--- config.mk ---
export PLATFORM = asap7
export DESIGN_NAME = uart_tx_frame
export DESIGN_NICKNAME = d
export VERILOG_FILES = /design/src/rtl/uart_tx_frame.sv
export SDC_FILE = /design/constraint.sdc
export NUM_CORES = 1
export LEC_CHECK = 0
export BUFFER_PORTS_ARGS = -buffer_cell BUFx2_ASAP7_75t_R
export CORE_MARGIN = 1
export CORE_UTILIZATION = 54
export CORNER = BC
export CTS_BUF_LIST = BUFx4_ASAP7_75t_R BUFx8_ASAP7_75t_R BUFx16f_ASAP7_75t_R
export DETAILED_ROUTE_END_ITERATION = 10
export HOLD_SLACK_MARGIN = 5.0
export PLACE_DENSITY = 0.85
export RECOVER_POWER = 25
export SYNTH_ARGS = -nofsm -noshare
export SYNTH_HDL_FRONTEND = slang
export SYNTH_SLANG_ARGS = --single-unit
--- constraint.sdc ---
# times in ps, capacitances in fF
create_clock -name clk -period 210 [get_ports clk]
set_input_delay 10.5 -clock clk [delete_from_list [all_inputs] [get_ports clk]]
set_output_delay 10.5 -clock clk [all_outputs]
set_load 10 [all_outputs]
--- src/rtl/uart_tx_frame.sv ---
// UART transmitter: serializes one byte as start, 7/8 data bits (LSB first),
// optional even/odd parity and 1 or 2 stop bits. All outputs are registered.
module uart_tx_frame #(
    parameter int CLKS_PER_BIT = 868,
    parameter int CNT_W        = 10
) (
    input  logic       clk,
    input  logic       arst,
    input  logic       tx_start,
    input  logic [7:0] data_in,
    input  logic       data_length,
    input  logic       parity_en,
    input  logic       parity_odd,
    input  logic       stop_two,
    output logic       tx,
    output logic       busy,
    output logic       done
);

    localparam logic [2:0] IDLE   = 3'd0;
    localparam logic [2:0] START  = 3'd1;
    localparam logic [2:0] DATA   = 3'd2;
    localparam logic [2:0] PARITY = 3'd3;
    localparam logic [2:0] STOP   = 3'd4;

    localparam logic [CNT_W-1:0] CNT_LAST = CNT_W'(CLKS_PER_BIT - 1);

    logic [2:0]       state;
    logic [CNT_W-1:0] cnt;
    logic [2:0]       bit_idx;
    logic [7:0]       shreg;
    logic             len8;
    logic             par_en;
    logic             par_odd;
    logic             stop2;
    logic             stop_idx;
    logic             par_acc;
    logic             bit_end;
    logic [2:0]       last_idx;

    assign bit_end  = (cnt == CNT_LAST);
    assign last_idx = len8 ? 3'd7 : 3'd6;

    // Baud counter: parked at zero while idle so an accepted start begins a full bit.
    always_ff @(posedge clk or posedge arst) begin
        if (arst) begin
            cnt <= '0;
        end else if (state == IDLE || bit_end) begin
            cnt <= '0;
        end else begin
            cnt <= cnt + 1'b1;
        end
    end

    always_ff @(posedge clk or posedge arst) begin
        if (arst) begin
            state    <= IDLE;
            tx       <= 1'b1;
            busy     <= 1'b0;
            done     <= 1'b0;
            bit_idx  <= '0;
            shreg    <= '0;
            len8     <= 1'b0;
            par_en   <= 1'b0;
            par_odd  <= 1'b0;
            stop2    <= 1'b0;
            stop_idx <= 1'b0;
            par_acc  <= 1'b0;
        end else begin
            done <= 1'b0;
            case (state)
                IDLE: begin
                    tx   <= 1'b1;
                    busy <= 1'b0;
                    if (tx_start) begin
                        shreg   <= data_in;
                        len8    <= data_length;
                        par_en  <= parity_en;
                        par_odd <= parity_odd;
                        stop2   <= stop_two;
                        par_acc <= 1'b0;
                        bit_idx <= '0;
                        state   <= START;
                        tx      <= 1'b0;
                        busy    <= 1'b1;
                    end
                end
                START: begin
                    if (bit_end) begin
                        state   <= DATA;
                        bit_idx <= '0;
                        tx      <= shreg[0];
                    end
                end
                DATA: begin
                    if (bit_end) begin
                        // The shift register always presents the bit on the line at [0].
                        shreg   <= {1'b0, shreg[7:1]};
                        par_acc <= par_acc ^ shreg[0];
                        if (bit_idx == last_idx) begin
                            stop_idx <= 1'b0;
                            if (par_en) begin
                                state <= PARITY;
                                tx    <= par_acc ^ shreg[0] ^ par_odd;
                            end else begin
                                state <= STOP;
                                tx    <= 1'b1;
                            end
                        end else begin
                            bit_idx <= bit_idx + 1'b1;
                            tx      <= shreg[1];
                        end
                    end
                end
                PARITY: begin
                    if (bit_end) begin
                        state    <= STOP;
                        stop_idx <= 1'b0;
                        tx       <= 1'b1;
                    end
                end
                STOP: begin
                    tx <= 1'b1;
                    if (bit_end) begin
                        if (stop2 && !stop_idx) begin
                            stop_idx <= 1'b1;
                        end else begin
                            state <= IDLE;
                            busy  <= 1'b0;
                            done  <= 1'b1;
                        end
                    end
                end
                default: begin
                    state <= IDLE;
                    tx    <= 1'b1;
                    busy  <= 1'b0;
                end
            endcase
        end
    end

endmodule

Word-level counts from Yosys, hierarchy flattened
Cells that the tools add are included.

word-level totals
  flip-flop bits (word level) = 33
  logic and storage cells = 90
  output and inout port bits = 3

cells by class
  eq/ne operators = 15
  mux-type cells = 42
  bitwise gates (word level) = 3
  add/sub/neg operators = 2
  reduce and logical (&&, ||, !) cells = 15

operators with widths
  operator                                        number
  two-way mux 3 bit                               12
  two-way mux 1 bit                               20
  inequality test 2 bit (second input constant)   9
  two-way mux 8 bit                               2
  one-hot mux 8 bit (2 select lines)              1
  one-hot mux 3 bit (5 select lines)              1
  adder 10 x 1 -> 10 bit (second input constant)  1
  == test 10 bit (second input constant)          1
  two-way mux 10 bit                              1
  one-hot mux 3 bit (3 select lines)              1
  AND reduction 3 bit                             3
  AND reduction 7 bit                             1
  == test 3 x 2 -> 1 bit (second input constant)  2
  one-hot mux 1 bit (3 select lines)              2
  AND reduction 6 bit                             1
  nonzero test 3 bit                              2
  AND reduction 5 bit                             1
  one-hot mux 1 bit (4 select lines)              1
  adder 3 x 1 -> 3 bit (second input constant)    1
  == test 3 x 1 -> 1 bit (second input constant)  1
  == test 3 bit                                   1
  == test 3 bit (second input constant)           1
  zero test 3 bit                                 1
  OR reduction 3 bit                              1
  other kinds (8)                                 9

Logic depth before layout (Yosys ltp)
Gate-level depths: netlist of run 1.

  depth in word-level cells = 6
  mapped depth = 9
  mapped depth without buffers = 5

Worst setup path before layout of run 1
Ideal clock, no wire load.

  path type = register to register
  from = register cnt[0]
  to = register shreg[5]
  cell stages (with the launch flop) = 8
  path buffers = 2
  period minus slack after synthesis = 201.6 ps
  setup slack = 8.4 ps
  arrival = 187.0 ps
  cells stage by stage = DFFASRHQNx1 > OR4x1 > OR3x1 > OA33x2 > BUFx6f > BUFx12f > NAND2x1 > OA21x2

between the ends
  word-level cells in the longest chain between the ends = 3

RTL lines
  item                             line  text
  from (decl)                      29    logic [CNT_W-1:0] cnt;
  from (signal assigned)           51    cnt <= cnt + 1'b1;
  == test 10 bit                   41    assign bit_end = (cnt == CNT_LAST);
  inequality test 2 bit (no line)  -
  AND reduction 3 bit (no line)    -
  to (signal assigned)             76    shreg <= data_in;
  to (signal assigned)             98    shreg <= {1'b0, shreg[7:1]};
  to (decl)                        31    logic [7:0] shreg;

Every way passes these cells.
A chain may end at the register's enable or synchronous reset.

Worst setup path after layout of run 1
  from = register cnt[5]
  to = register shreg[7]

The elaborated chain is that of the path after synthesis.

==> impl_metrics.env, run 1 <==
export IMPL_series_of_cell_instances_along_the_critical_path="OR4x1 -> OR3x1 -> OA33x2 -> AO32x1 -> BUFx2"
export IMPL_synth_distinct_cells=32
export IMPL_io_pins=18
export IMPL_fmax_mhz=4960
export IMPL_die_width_um=9.14
export IMPL_class_of_the_most_critical_hold_timing_path="in2async"
export IMPL_post_synth_design_cell_area_um2=27.5
export IMPL_finalClockSkew_ps=2.49
export IMPL_synth_largest_area_cell="DFFASRHQNx1"
export IMPL_global_route_total_usage_across_every_layer_pct=7.47
export IMPL_path_buf_inv=1
export IMPL_tns_ps=0
export IMPL_design_area_um2=33.8
export IMPL_peakVddDrop_v=0.00688
export IMPL_setup_viol=0
export IMPL_slowest_stage_delay_cp_ps=48
export IMPL_routedWlPerCell_um=1.49
export IMPL_wirelength_um=488
export IMPL_place_inst=298
export IMPL_drc_errors=0
export IMPL_timing_critical_path_from_type="flop"
export IMPL_status="completed"
export IMPL_p_leak_nw=16.0
export IMPL_synth_area_top_cells="DFFASRHQNx1 (45%), OA21x2 (7.0%), NAND2x1 (6.0%)"
export IMPL_postSynth_topFlopCell="DFFASRHQNx1"
export IMPL_crit_reg2reg_launch="cnt[5]"
export IMPL_count_of_synthesis_stage_warnings_from_yosys=1
export IMPL_area_growth_syn_to_fin_pct=22.7
export IMPL_h_tree_depth=2
export IMPL_finalHoldViolCount=0
export IMPL_fin_nets=291
export IMPL_rows=26
export IMPL_first_global_vias=1927
export IMPL_finish_cell_count_without_fillers=327
export IMPL_clockPowerShare_pct=11.0
export IMPL_gpl_final_weighted_congestion=0.521
export IMPL_ws_path_type="reg2reg"
export IMPL_combinationalPowerShare_pct=56.0
export IMPL_reg2reg_depth=5
export IMPL_ctsRootBufferMaster="BUFx4"
export IMPL_final_min_clock_period_ps=202
export IMPL_power_density_nw_per_um2=36100
export IMPL_seq_area_frac_synth_pct=45.4
export IMPL_core_area_um2=49.7
export IMPL_port_buffers=17
export IMPL_critical_path_endpoint="shreg[7]"
export IMPL_layout_filler_cells=274
export IMPL_synth_top_area_share_pct=45.4
export IMPL_syn_inst=195
export IMPL_min_period_over_period_pct=96.0
export IMPL_final_max_slew_violation_count=0
export IMPL_seq_pwr_share_pct=33.1
export IMPL_cp_arrival_ps=239
export IMPL_power_report_internal_total_mw=0.723
export IMPL_route_vias_total=2060
export IMPL_tritoncts_clock_tree="done"
export IMPL_critical_r2r_capture="shreg[7]"
export IMPL_synth_seq_cells=33
export IMPL_numClockSinks=33
export IMPL_critPathCaptureType="flop"
export IMPL_reg2reg_setup_slack_ps=8
export IMPL_multi_input_area_um2=12.9
export IMPL_max_slew_margin_rel_pct=72.3
export IMPL_critical_path_slowest_cell="DFFASRHQNx1"
export IMPL_antennaDiodeCount=0
export IMPL_critPathTopFamily="compound AO/OA/AOI/OAI gates"
export IMPL_cp_depth=5
export IMPL_timing_critical_path_fanout_max=16
export IMPL_unrepaired_setup_endpoints_after_global_routing="no"
export IMPL_clk_transition_reported_paths_ps=15
export IMPL_worstSetupStartpoint="cnt[5]"
export IMPL_place_area_um2=31.6
export IMPL_initial_core_util_pct=55.5
export IMPL_p_sw_mw=0.497
export IMPL_detailed_place_hpwl_um=359
export IMPL_area_sequential_um2=12.5
export IMPL_clock_path_buffers=2
export IMPL_drt_first_pass_iters=3
export IMPL_critical_path_required_ps=248
export IMPL_post_route_cells_drive_above_1_share_pct=35.6
export IMPL_grt_first_pass_wirelength_um=822
export IMPL_tightest_slew_ps=88.8
export IMPL_drt_antenna_violating_nets=0
export IMPL_synth_avg_cell_area_um2=0.141
export IMPL_synth_async_reset_ratio_pct=100
export IMPL_fraction_of_power_spent_switching_nets_pct=40.7
export IMPL_cap_viol_max_count=0
export IMPL_post_cts_repair_setup_buffers=0
export IMPL_clk_latency_ps=41
export IMPL_gr_total_overflow=0
export IMPL_fp_dieH_um=9.14
export IMPL_grt_start_max_net_pins=26
export IMPL_cts_made_buffers=5
export IMPL_dr_first_iter_drc_count=36
export IMPL_fp_dieArea_um2=83.6
export IMPL_route_detailed_vias_per_inst=6.30
[cell families (layout without fill, tap and decap cells)]
kind of cell | after synthesis | in the layout | share of synthesized area [%]
other cells | 1 | 33 | 0.159
compound gates | 51 | 51 | 19.5
flops | 33 | 33 | 45.4
simple gates | 72 | 72 | 23.9
buf+inv | 32 | 80 | 7.52
xor+xnor | 6 | 6 | 3.55
[synth_stat cells, types with 2 or more instances]
library cell  number
XOR2x2             3
AND4x1             2
DFFASRHQNx1       33
AOI21x1            3
OA211x2            4
NOR2x1             7
AO21x1            15
AND3x1            16
XNOR2x2            2
OR2x2              5
OA21x2            19
BUFx2              2
OR3x1              5
AND2x2             8
AND5x1             2
INVx1             24
OAI21x1            5
NAND2x1           19
OR4x1              6
BUFx6f             3
[power groups by stage]
stage / registers, mW / logic (mW) / clock network (mW)
2_1_floorplan: 0.388 / 0.622 / 0
3_3_place_gp: 0.406 / 0.648 / 0
3_5_place_dp: 0.407 / 0.657 / 0
4_1_cts: 0.402 / 0.680 / 0.134
5_1_grt: 0.408 / 0.710 / 0.141
6_report: 0.403 / 0.683 / 0.134
[per-layer routing]
layer / track usage, % / routed length, um / part of all wire (%) / up-vias
M4: 2.06 / 42 / 8.6 / 24
M2: 15.5 / 169 / 35 / 1133
M7: 0 / 0 / 0 / -
M5: 2.95 / 21 / 4.3 / 0
M6: 0 / 0 / 0 / 0
M3: 15.7 / 254 / 52 / 116
M1: - / - / - / 787
[cells in the final DEF (no fill, tap or decap), drive strengths merged, types with 2 or more instances in the layout]
cell,instances
AND2,8
AND3,16
AND4,2
AND5,2
AO21,15
AOI21,3
BUF,54
DFFASRHQN,33
INV,26
NAND2,19
NOR2,7
OA21,19
OA211,4
OAI21,5
OR2,5
OR3,5
OR4,6
TIEHI,33
XNOR2,3
XOR2,3
[worst min path at each step]
stage               startpoint         end  slack [ps]  cells after the start
floorplan             tx_start    shreg[7]          15                      1
global placement          arst  bit_idx[1]          23                      2
detailed placement        arst  bit_idx[1]          23                      2
CTS                       arst  bit_idx[1]           5                      4
global route              arst    state[1]           6                      4
finish                    arst    state[1]           5                      4
[per-stage QoR]
step           setup WS (ps)  util, %  total power [mW]  hold slack [ps]
2_1_floorplan           8.39        -              1.01             15.0
3_3_place_gp            17.6     63.5              1.05             23.0
3_5_place_dp            15.3     63.5              1.06             23.4
4_1_cts                 9.21     68.1              1.22             5.40
5_1_grt                 3.27     68.0              1.26             6.42
6_report                8.37     68.0              1.22             5.12
[worst min-delay path: stages]
cell   delay [ps]
BUFx2          10
BUFx2          12
BUFx2          12
INVx1          22
[cell type report]
cell class              instances  area share [%]
repair buffers                 49            10.9
clock inverters                 1           0.173
multi-input cells             129            38.2
tie cells                      33            4.27
flip-flops and latches         33            37.0
well taps                      52            4.49
inverters                      25            3.37
clock buffers                   5            1.51
[what timing repair did]
| item | 4_1_cts | 5_1_grt |
|---|---|---|
| endpoints found under the setup margin | 0 | 0 |
| hold buffers | 23 | 0 |
| hold endpoints to repair | 21 | 0 |
| gates resized for setup | 0 | 0 |
[registers in the layout, summed over array words and instances (netlist names)]
| name | cells |
|---|---|
| tx | 1 |
| par_acc | 1 |
| stop2 | 1 |
| shreg | 8 |
| busy | 1 |
| par_en | 1 |
| cnt | 10 |
| state | 3 |
| par_odd | 1 |
| done | 1 |
| bit_idx | 3 |
| stop_idx | 1 |
| len8 | 1 |
(Power assumes the default switching activity.)
==> run 2, diff against run 1 <==
Settings changed: CORE_MARGIN 1 to 2.
==> run 2 against run 1 <==
Cell area increased by 0.47%. Die area increased by 49%. First-iteration DRC count decreased by 11%. Via count decreased by 3.1%. Fmax decreased by 0.45%. Clock skew about the same. Count of clock-buffer cells in the layout increased by 2. Non-clock buffer count unchanged. Sequential power about the same. Sequential share of layout area decreased by 0.17 points. Global-route usage decreased by 2.4 points.
==> impl_metrics.env, run 2 (same netlist as run 1, synthesis figures left out) <==
export IMPL_status="completed"
export IMPL_gpl_final_weighted_congestion=0.538
export IMPL_class_of_the_most_critical_hold_timing_path="in2reg"
export IMPL_route_vias_total=1997
export IMPL_first_global_vias=1891
export IMPL_worstSetupStartpoint="cnt[5]"
export IMPL_p_leak_nw=16.2
export IMPL_largest_register_ff_count=10
export IMPL_post_route_cells_drive_above_1_share_pct=35.9
export IMPL_cts_made_buffers=5
export IMPL_unrepaired_setup_endpoints_after_global_routing="no"
export IMPL_m3WireLength_um=270
export IMPL_finalPower_mw=1.25
export IMPL_cap_viol_max_count=0
export IMPL_largest_register="cnt"
export IMPL_ctsRootBufferMaster="BUFx4"
export IMPL_drt_antenna_violating_nets=0
export IMPL_grt_first_pass_wirelength_um=832
export IMPL_utilization_pct=71.1
export IMPL_critical_path_required_ps=247
export IMPL_antennaDiodeCount=0
export IMPL_clock_path_buffers=2
export IMPL_routedWlPerCell_um=1.52
export IMPL_initial_core_util_pct=57.7
export IMPL_numClockSinks=33
export IMPL_grt_start_max_net_pins=21
export IMPL_peakVddDrop_v=0.00687
export IMPL_final_cell_mix="BUFx2 (41), DFFASRHQNx1 (33), TIEHIx1 (33), INVx1 (24)"
export IMPL_rows=25
export IMPL_global_route_total_usage_across_every_layer_pct=5.08
export IMPL_fmax_mhz=4940
export IMPL_cp_arrival_ps=240
export IMPL_fp_dieArea_um2=124
export IMPL_fp_dieH_um=11.1
export IMPL_m4_length_um=36
export IMPL_h_tree_depth=2
export IMPL_route_detailed_vias_per_inst=6.13
export IMPL_min_period_over_period_pct=96.4
export IMPL_gr_total_overflow=0
export IMPL_dr_first_iter_drc_count=32
export IMPL_tritoncts_clock_tree="done"
export IMPL_port_buffers=17
export IMPL_timing_critical_path_fanout_max=16
export IMPL_core_area_um2=47.7
export IMPL_ws_path_type="reg2reg"
export IMPL_clk_transition_reported_paths_ps=15
export IMPL_critical_r2r_capture="shreg[7]"
export IMPL_cts_resized=0
export IMPL_critical_path_endpoint="shreg[7]"
export IMPL_crit_reg2reg_launch="cnt[5]"
export IMPL_setup_viol=0
export IMPL_tightest_slew_ps=80.8
export IMPL_critPathCaptureType="flop"
export IMPL_timing_critical_path_from_type="flop"
export IMPL_worst_slack_ps=7.47
export IMPL_fin_nets=291
export IMPL_wirelength_um=495
export IMPL_area_growth_syn_to_fin_pct=23.2
export IMPL_clk_latency_ps=41
export IMPL_max_slew_margin_rel_pct=74.8
export IMPL_mostFrequentLayoutCell="BUFx2"
export IMPL_reg2reg_depth=5
export IMPL_finalClockSkew_ps=2.46
export IMPL_final_min_clock_period_ps=203
export IMPL_reg2reg_setup_slack_ps=7
export IMPL_post_cts_repair_setup_buffers=0
export IMPL_finalHoldViolCount=0
export IMPL_biggestRegsByFlops="cnt (10), shreg (8)"
export IMPL_drc_errors=0
export IMPL_tns_ps=0
export IMPL_power_density_nw_per_um2=36800
export IMPL_dp_slack_ps=14.7
export IMPL_drt_first_pass_iters=4
export IMPL_cts_hold_fix_buffers=23
export IMPL_detailed_place_hpwl_um=366
export IMPL_wl_m2_um=165
export IMPL_io_pins=18
export IMPL_final_max_slew_violation_count=0
export IMPL_die_width_um=11.1
run 2: power breakdown:
group          switching (mW)  internal (mW)
registers              0.0788          0.321
logic                   0.341          0.343
clock network          0.0759         0.0894
run 2: area by class of cell:
type | count | area, um2
clock buffers | 7 | 0.787
fillers | 242 | 13.8
multi-input cells | 129 | 12.9
inverters | 25 | 1.14
tie cells | 33 | 1.44
well taps | 50 | 1.46
repair buffers | 49 | 3.69
flip-flops and latches | 33 | 12.5
run 2: metal layers:
layer / vias up / part of all wire, % / global-route usage (%)
M4: 28 / 7.3 / 1.39
M6: 0 / 0 / 0
M5: 0 / 4.4 / 2.30
M3: 101 / 55 / 10.9
M1: 787 / - / -
M7: - / 0 / 0
M2: 1081 / 33 / 9.95
run 2: per-stage QoR:
| stage | hold WS (ps) | cells | cell area [um2] |
|---|---|---|---|
| after floorplan | 15.0 | 227 | 28.9 |
| after global placement | 26.9 | 296 | 31.6 |
| after detailed placement | 27.0 | 296 | 31.6 |
| after CTS | 6.59 | 326 | 34.0 |
| after global routing | 6.93 | 326 | 33.9 |
| final | 8.19 | 326 | 33.9 |
run 2: worst min-delay path by stage:
stage	startpoint	endpoint	slack, ps	cells past startpoint
finish	data_length	len8	8	4
global route	parity_odd	par_odd	7	4
CTS	data_length	len8	7	4
detailed placement	data_length	len8	27	2
global placement	data_length	len8	27	2
floorplan	tx_start	shreg[7]	15	1
run 2: worst max-delay path: stages, from the launching register on:
cell and delay [ps]:
DFFASRHQNx1 48, OR4x1 34, OR3x1 23, OA33x2 47, AO32x1 33, BUFx2 14
==> run 3, diff against run 2 <==
Settings changed: CORE_UTILIZATION 54 to 45, PLACE_DENSITY 0.85 to 0.74.
==> run 3 against run 2 <==
Via count is 2.9% higher. Power about the same. Cell area up 0.95%. Non-clock buffer count rose by 2. Critical endpoint unchanged. Flip-flop and latch count stayed put. Clock skew down 0.47 ps. Global-route usage shrank 0.42 points. Setup slack worse by 0.84 ps. Critical path type unchanged. Combinational power about the same. Routed wire length grew 1.2%. Count of clock-buffer cells in the layout unchanged.
==> impl_metrics.env, run 3 (same netlist as run 1, synthesis figures left out) <==
export IMPL_ctsRootBufferMaster="BUFx4"
export IMPL_io_pins=18
export IMPL_class_of_the_most_critical_hold_timing_path="in2reg"
export IMPL_fmax_mhz=4920
export IMPL_final_max_slew_violation_count=0
export IMPL_status="completed"
export IMPL_mostFrequentLayoutCell="BUFx2"
export IMPL_critPathCaptureType="flop"
export IMPL_route_detailed_vias_per_inst=6.15
export IMPL_numClockSinks=33
export IMPL_cts_made_buffers=5
export IMPL_tns_ps=0
export IMPL_finalClockSkew_ps=1.99
export IMPL_first_global_vias=1901
export IMPL_critPathTopFamily="compound AO/OA/AOI/OAI gates"
export IMPL_place_area_um2=31.8
export IMPL_drt_first_pass_iters=3
export IMPL_biggestRegsByFlops="cnt (10), shreg (8)"
export IMPL_cts_resized=0
export IMPL_peakVddDrop_v=0.00730
export IMPL_fp_dieH_um=11.8
export IMPL_antennaDiodeCount=0
export IMPL_largest_register_ff_count=10
export IMPL_gpl_final_weighted_congestion=0.555
export IMPL_grt_first_pass_wirelength_um=847
export IMPL_grt_start_max_net_pins=17
export IMPL_unrepaired_setup_endpoints_after_global_routing="no"
export IMPL_path_buf_inv=1
export IMPL_area_sequential_um2=12.5
export IMPL_critical_path_slowest_cell="DFFASRHQNx1"
export IMPL_multi_input_area_um2=12.9
export IMPL_post_route_cells_drive_above_1_share_pct=36.3
export IMPL_finish_cell_count_without_fillers=334
export IMPL_max_slew_margin_rel_pct=82.7
export IMPL_drt_antenna_violating_nets=0
export IMPL_critical_path_required_ps=249
export IMPL_drc_errors=0
export IMPL_series_of_cell_instances_along_the_critical_path="OR4x1 -> OR3x1 -> OA33x2 -> AO32x1 -> BUFx2"
export IMPL_final_min_clock_period_ps=203
export IMPL_min_period_over_period_pct=96.8
export IMPL_tightest_slew_ps=55.3
export IMPL_route_vias_total=2054
export IMPL_power_density_nw_per_um2=36400
export IMPL_p_leak_nw=16.3
export IMPL_port_buffers=17
export IMPL_global_route_total_usage_across_every_layer_pct=4.66
export IMPL_final_cell_mix="BUFx2 (43), DFFASRHQNx1 (33), TIEHIx1 (33), INVx1 (24)"
export IMPL_die_width_um=11.8
export IMPL_layout_filler_cells=334
export IMPL_timing_critical_path_from_type="flop"
export IMPL_area_growth_syn_to_fin_pct=24.4
export IMPL_wirelength_um=501
export IMPL_clock_path_buffers=2
export IMPL_fin_nets=293
export IMPL_initial_core_util_pct=47.2
export IMPL_dr_first_iter_drc_count=54
export IMPL_rows=28
export IMPL_detailed_place_hpwl_um=368
export IMPL_tritoncts_clock_tree="done"
export IMPL_clk_transition_reported_paths_ps=15
export IMPL_largest_register="cnt"
export IMPL_finalHoldViolCount=0
export IMPL_design_area_um2=34.3
export IMPL_fp_dieArea_um2=140
export IMPL_h_tree_depth=2
export IMPL_core_area_um2=58.4
export IMPL_cp_arrival_ps=242
export IMPL_cap_viol_max_count=0
export IMPL_ws_path_type="reg2reg"
export IMPL_clk_latency_ps=40
export IMPL_place_inst=303
export IMPL_timing_critical_path_fanout_max=16
export IMPL_gr_total_overflow=0
export IMPL_routedWlPerCell_um=1.50
export IMPL_slowest_stage_delay_cp_ps=47
export IMPL_setup_viol=0
run 3: changes by cell type in the layout (fill, tap and decap cells not counted), sizes merged:
cell,delta
BUF,+2
run 3: worst reg2reg max path: cells and delay by family (launching register included):
kind	cells	stage delay, ps
AOI/OAI and AO/OA	2	84
DFF	1	47
and+or+nand+nor	2	57
buffers and inverters	1	14
run 3: metal layers:
| layer | share of wire [%] | wire length [um] | track usage, % |
|---|---|---|---|
| M2 | 37 | 183 | 9.85 |
| M3 | 51 | 255 | 9.36 |
| M4 | 8.8 | 44 | 1.85 |
| M5 | 3.4 | 17 | 1.72 |
| M6 | 0 | 0 | 0 |
| M7 | 0 | 0 | 0 |
run 3: timing repair:
item	in CTS	in global routing
setup buffers	0	0
hold buffers	24	0
endpoints found under the hold margin	18	0
run 3: per-stage QoR:
step | hold slack, ps | power (mW) | worst slack, ps | util, %
floorplan | 15.0 | 1.01 | 8.39 | -
detailed placement | 19.6 | 1.06 | 14.4 | 54.4
global placement | 19.8 | 1.06 | 16.7 | 54.4
finish | 7.20 | 1.25 | 6.63 | 58.7
global route | 6.99 | 1.29 | 2.37 | 58.7
CTS | 6.66 | 1.25 | 8.68 | 58.7
run 3: path summary, 6_finish.rpt:
path,startpoint,endpoint,slack (ps),cells after the start
max in group asynchronous,arst,tx,163,5
max reg2reg,cnt[5],shreg[7],7,5
min,data_length,len8,7,4
min in group asynchronous,arst,shreg[3],12,5
min reg2reg,busy,busy,39,1
max,cnt[5],shreg[7],7,5
run 3: power breakdown:
group          leakage [nW]  internal, mW  switching, mW
registers              3.67         0.321         0.0788
logic                  12.0         0.344          0.341
clock network         0.609        0.0894         0.0747
run 3: layout make-up:
class | count | share of cell area, %
tap | 56 | 4.77
clock buffer | 7 | 2.30
multi-input combinational | 129 | 37.7
timing repair buffer | 51 | 11.2
sequential | 33 | 36.5
tie | 33 | 4.21
inverter | 25 | 3.32
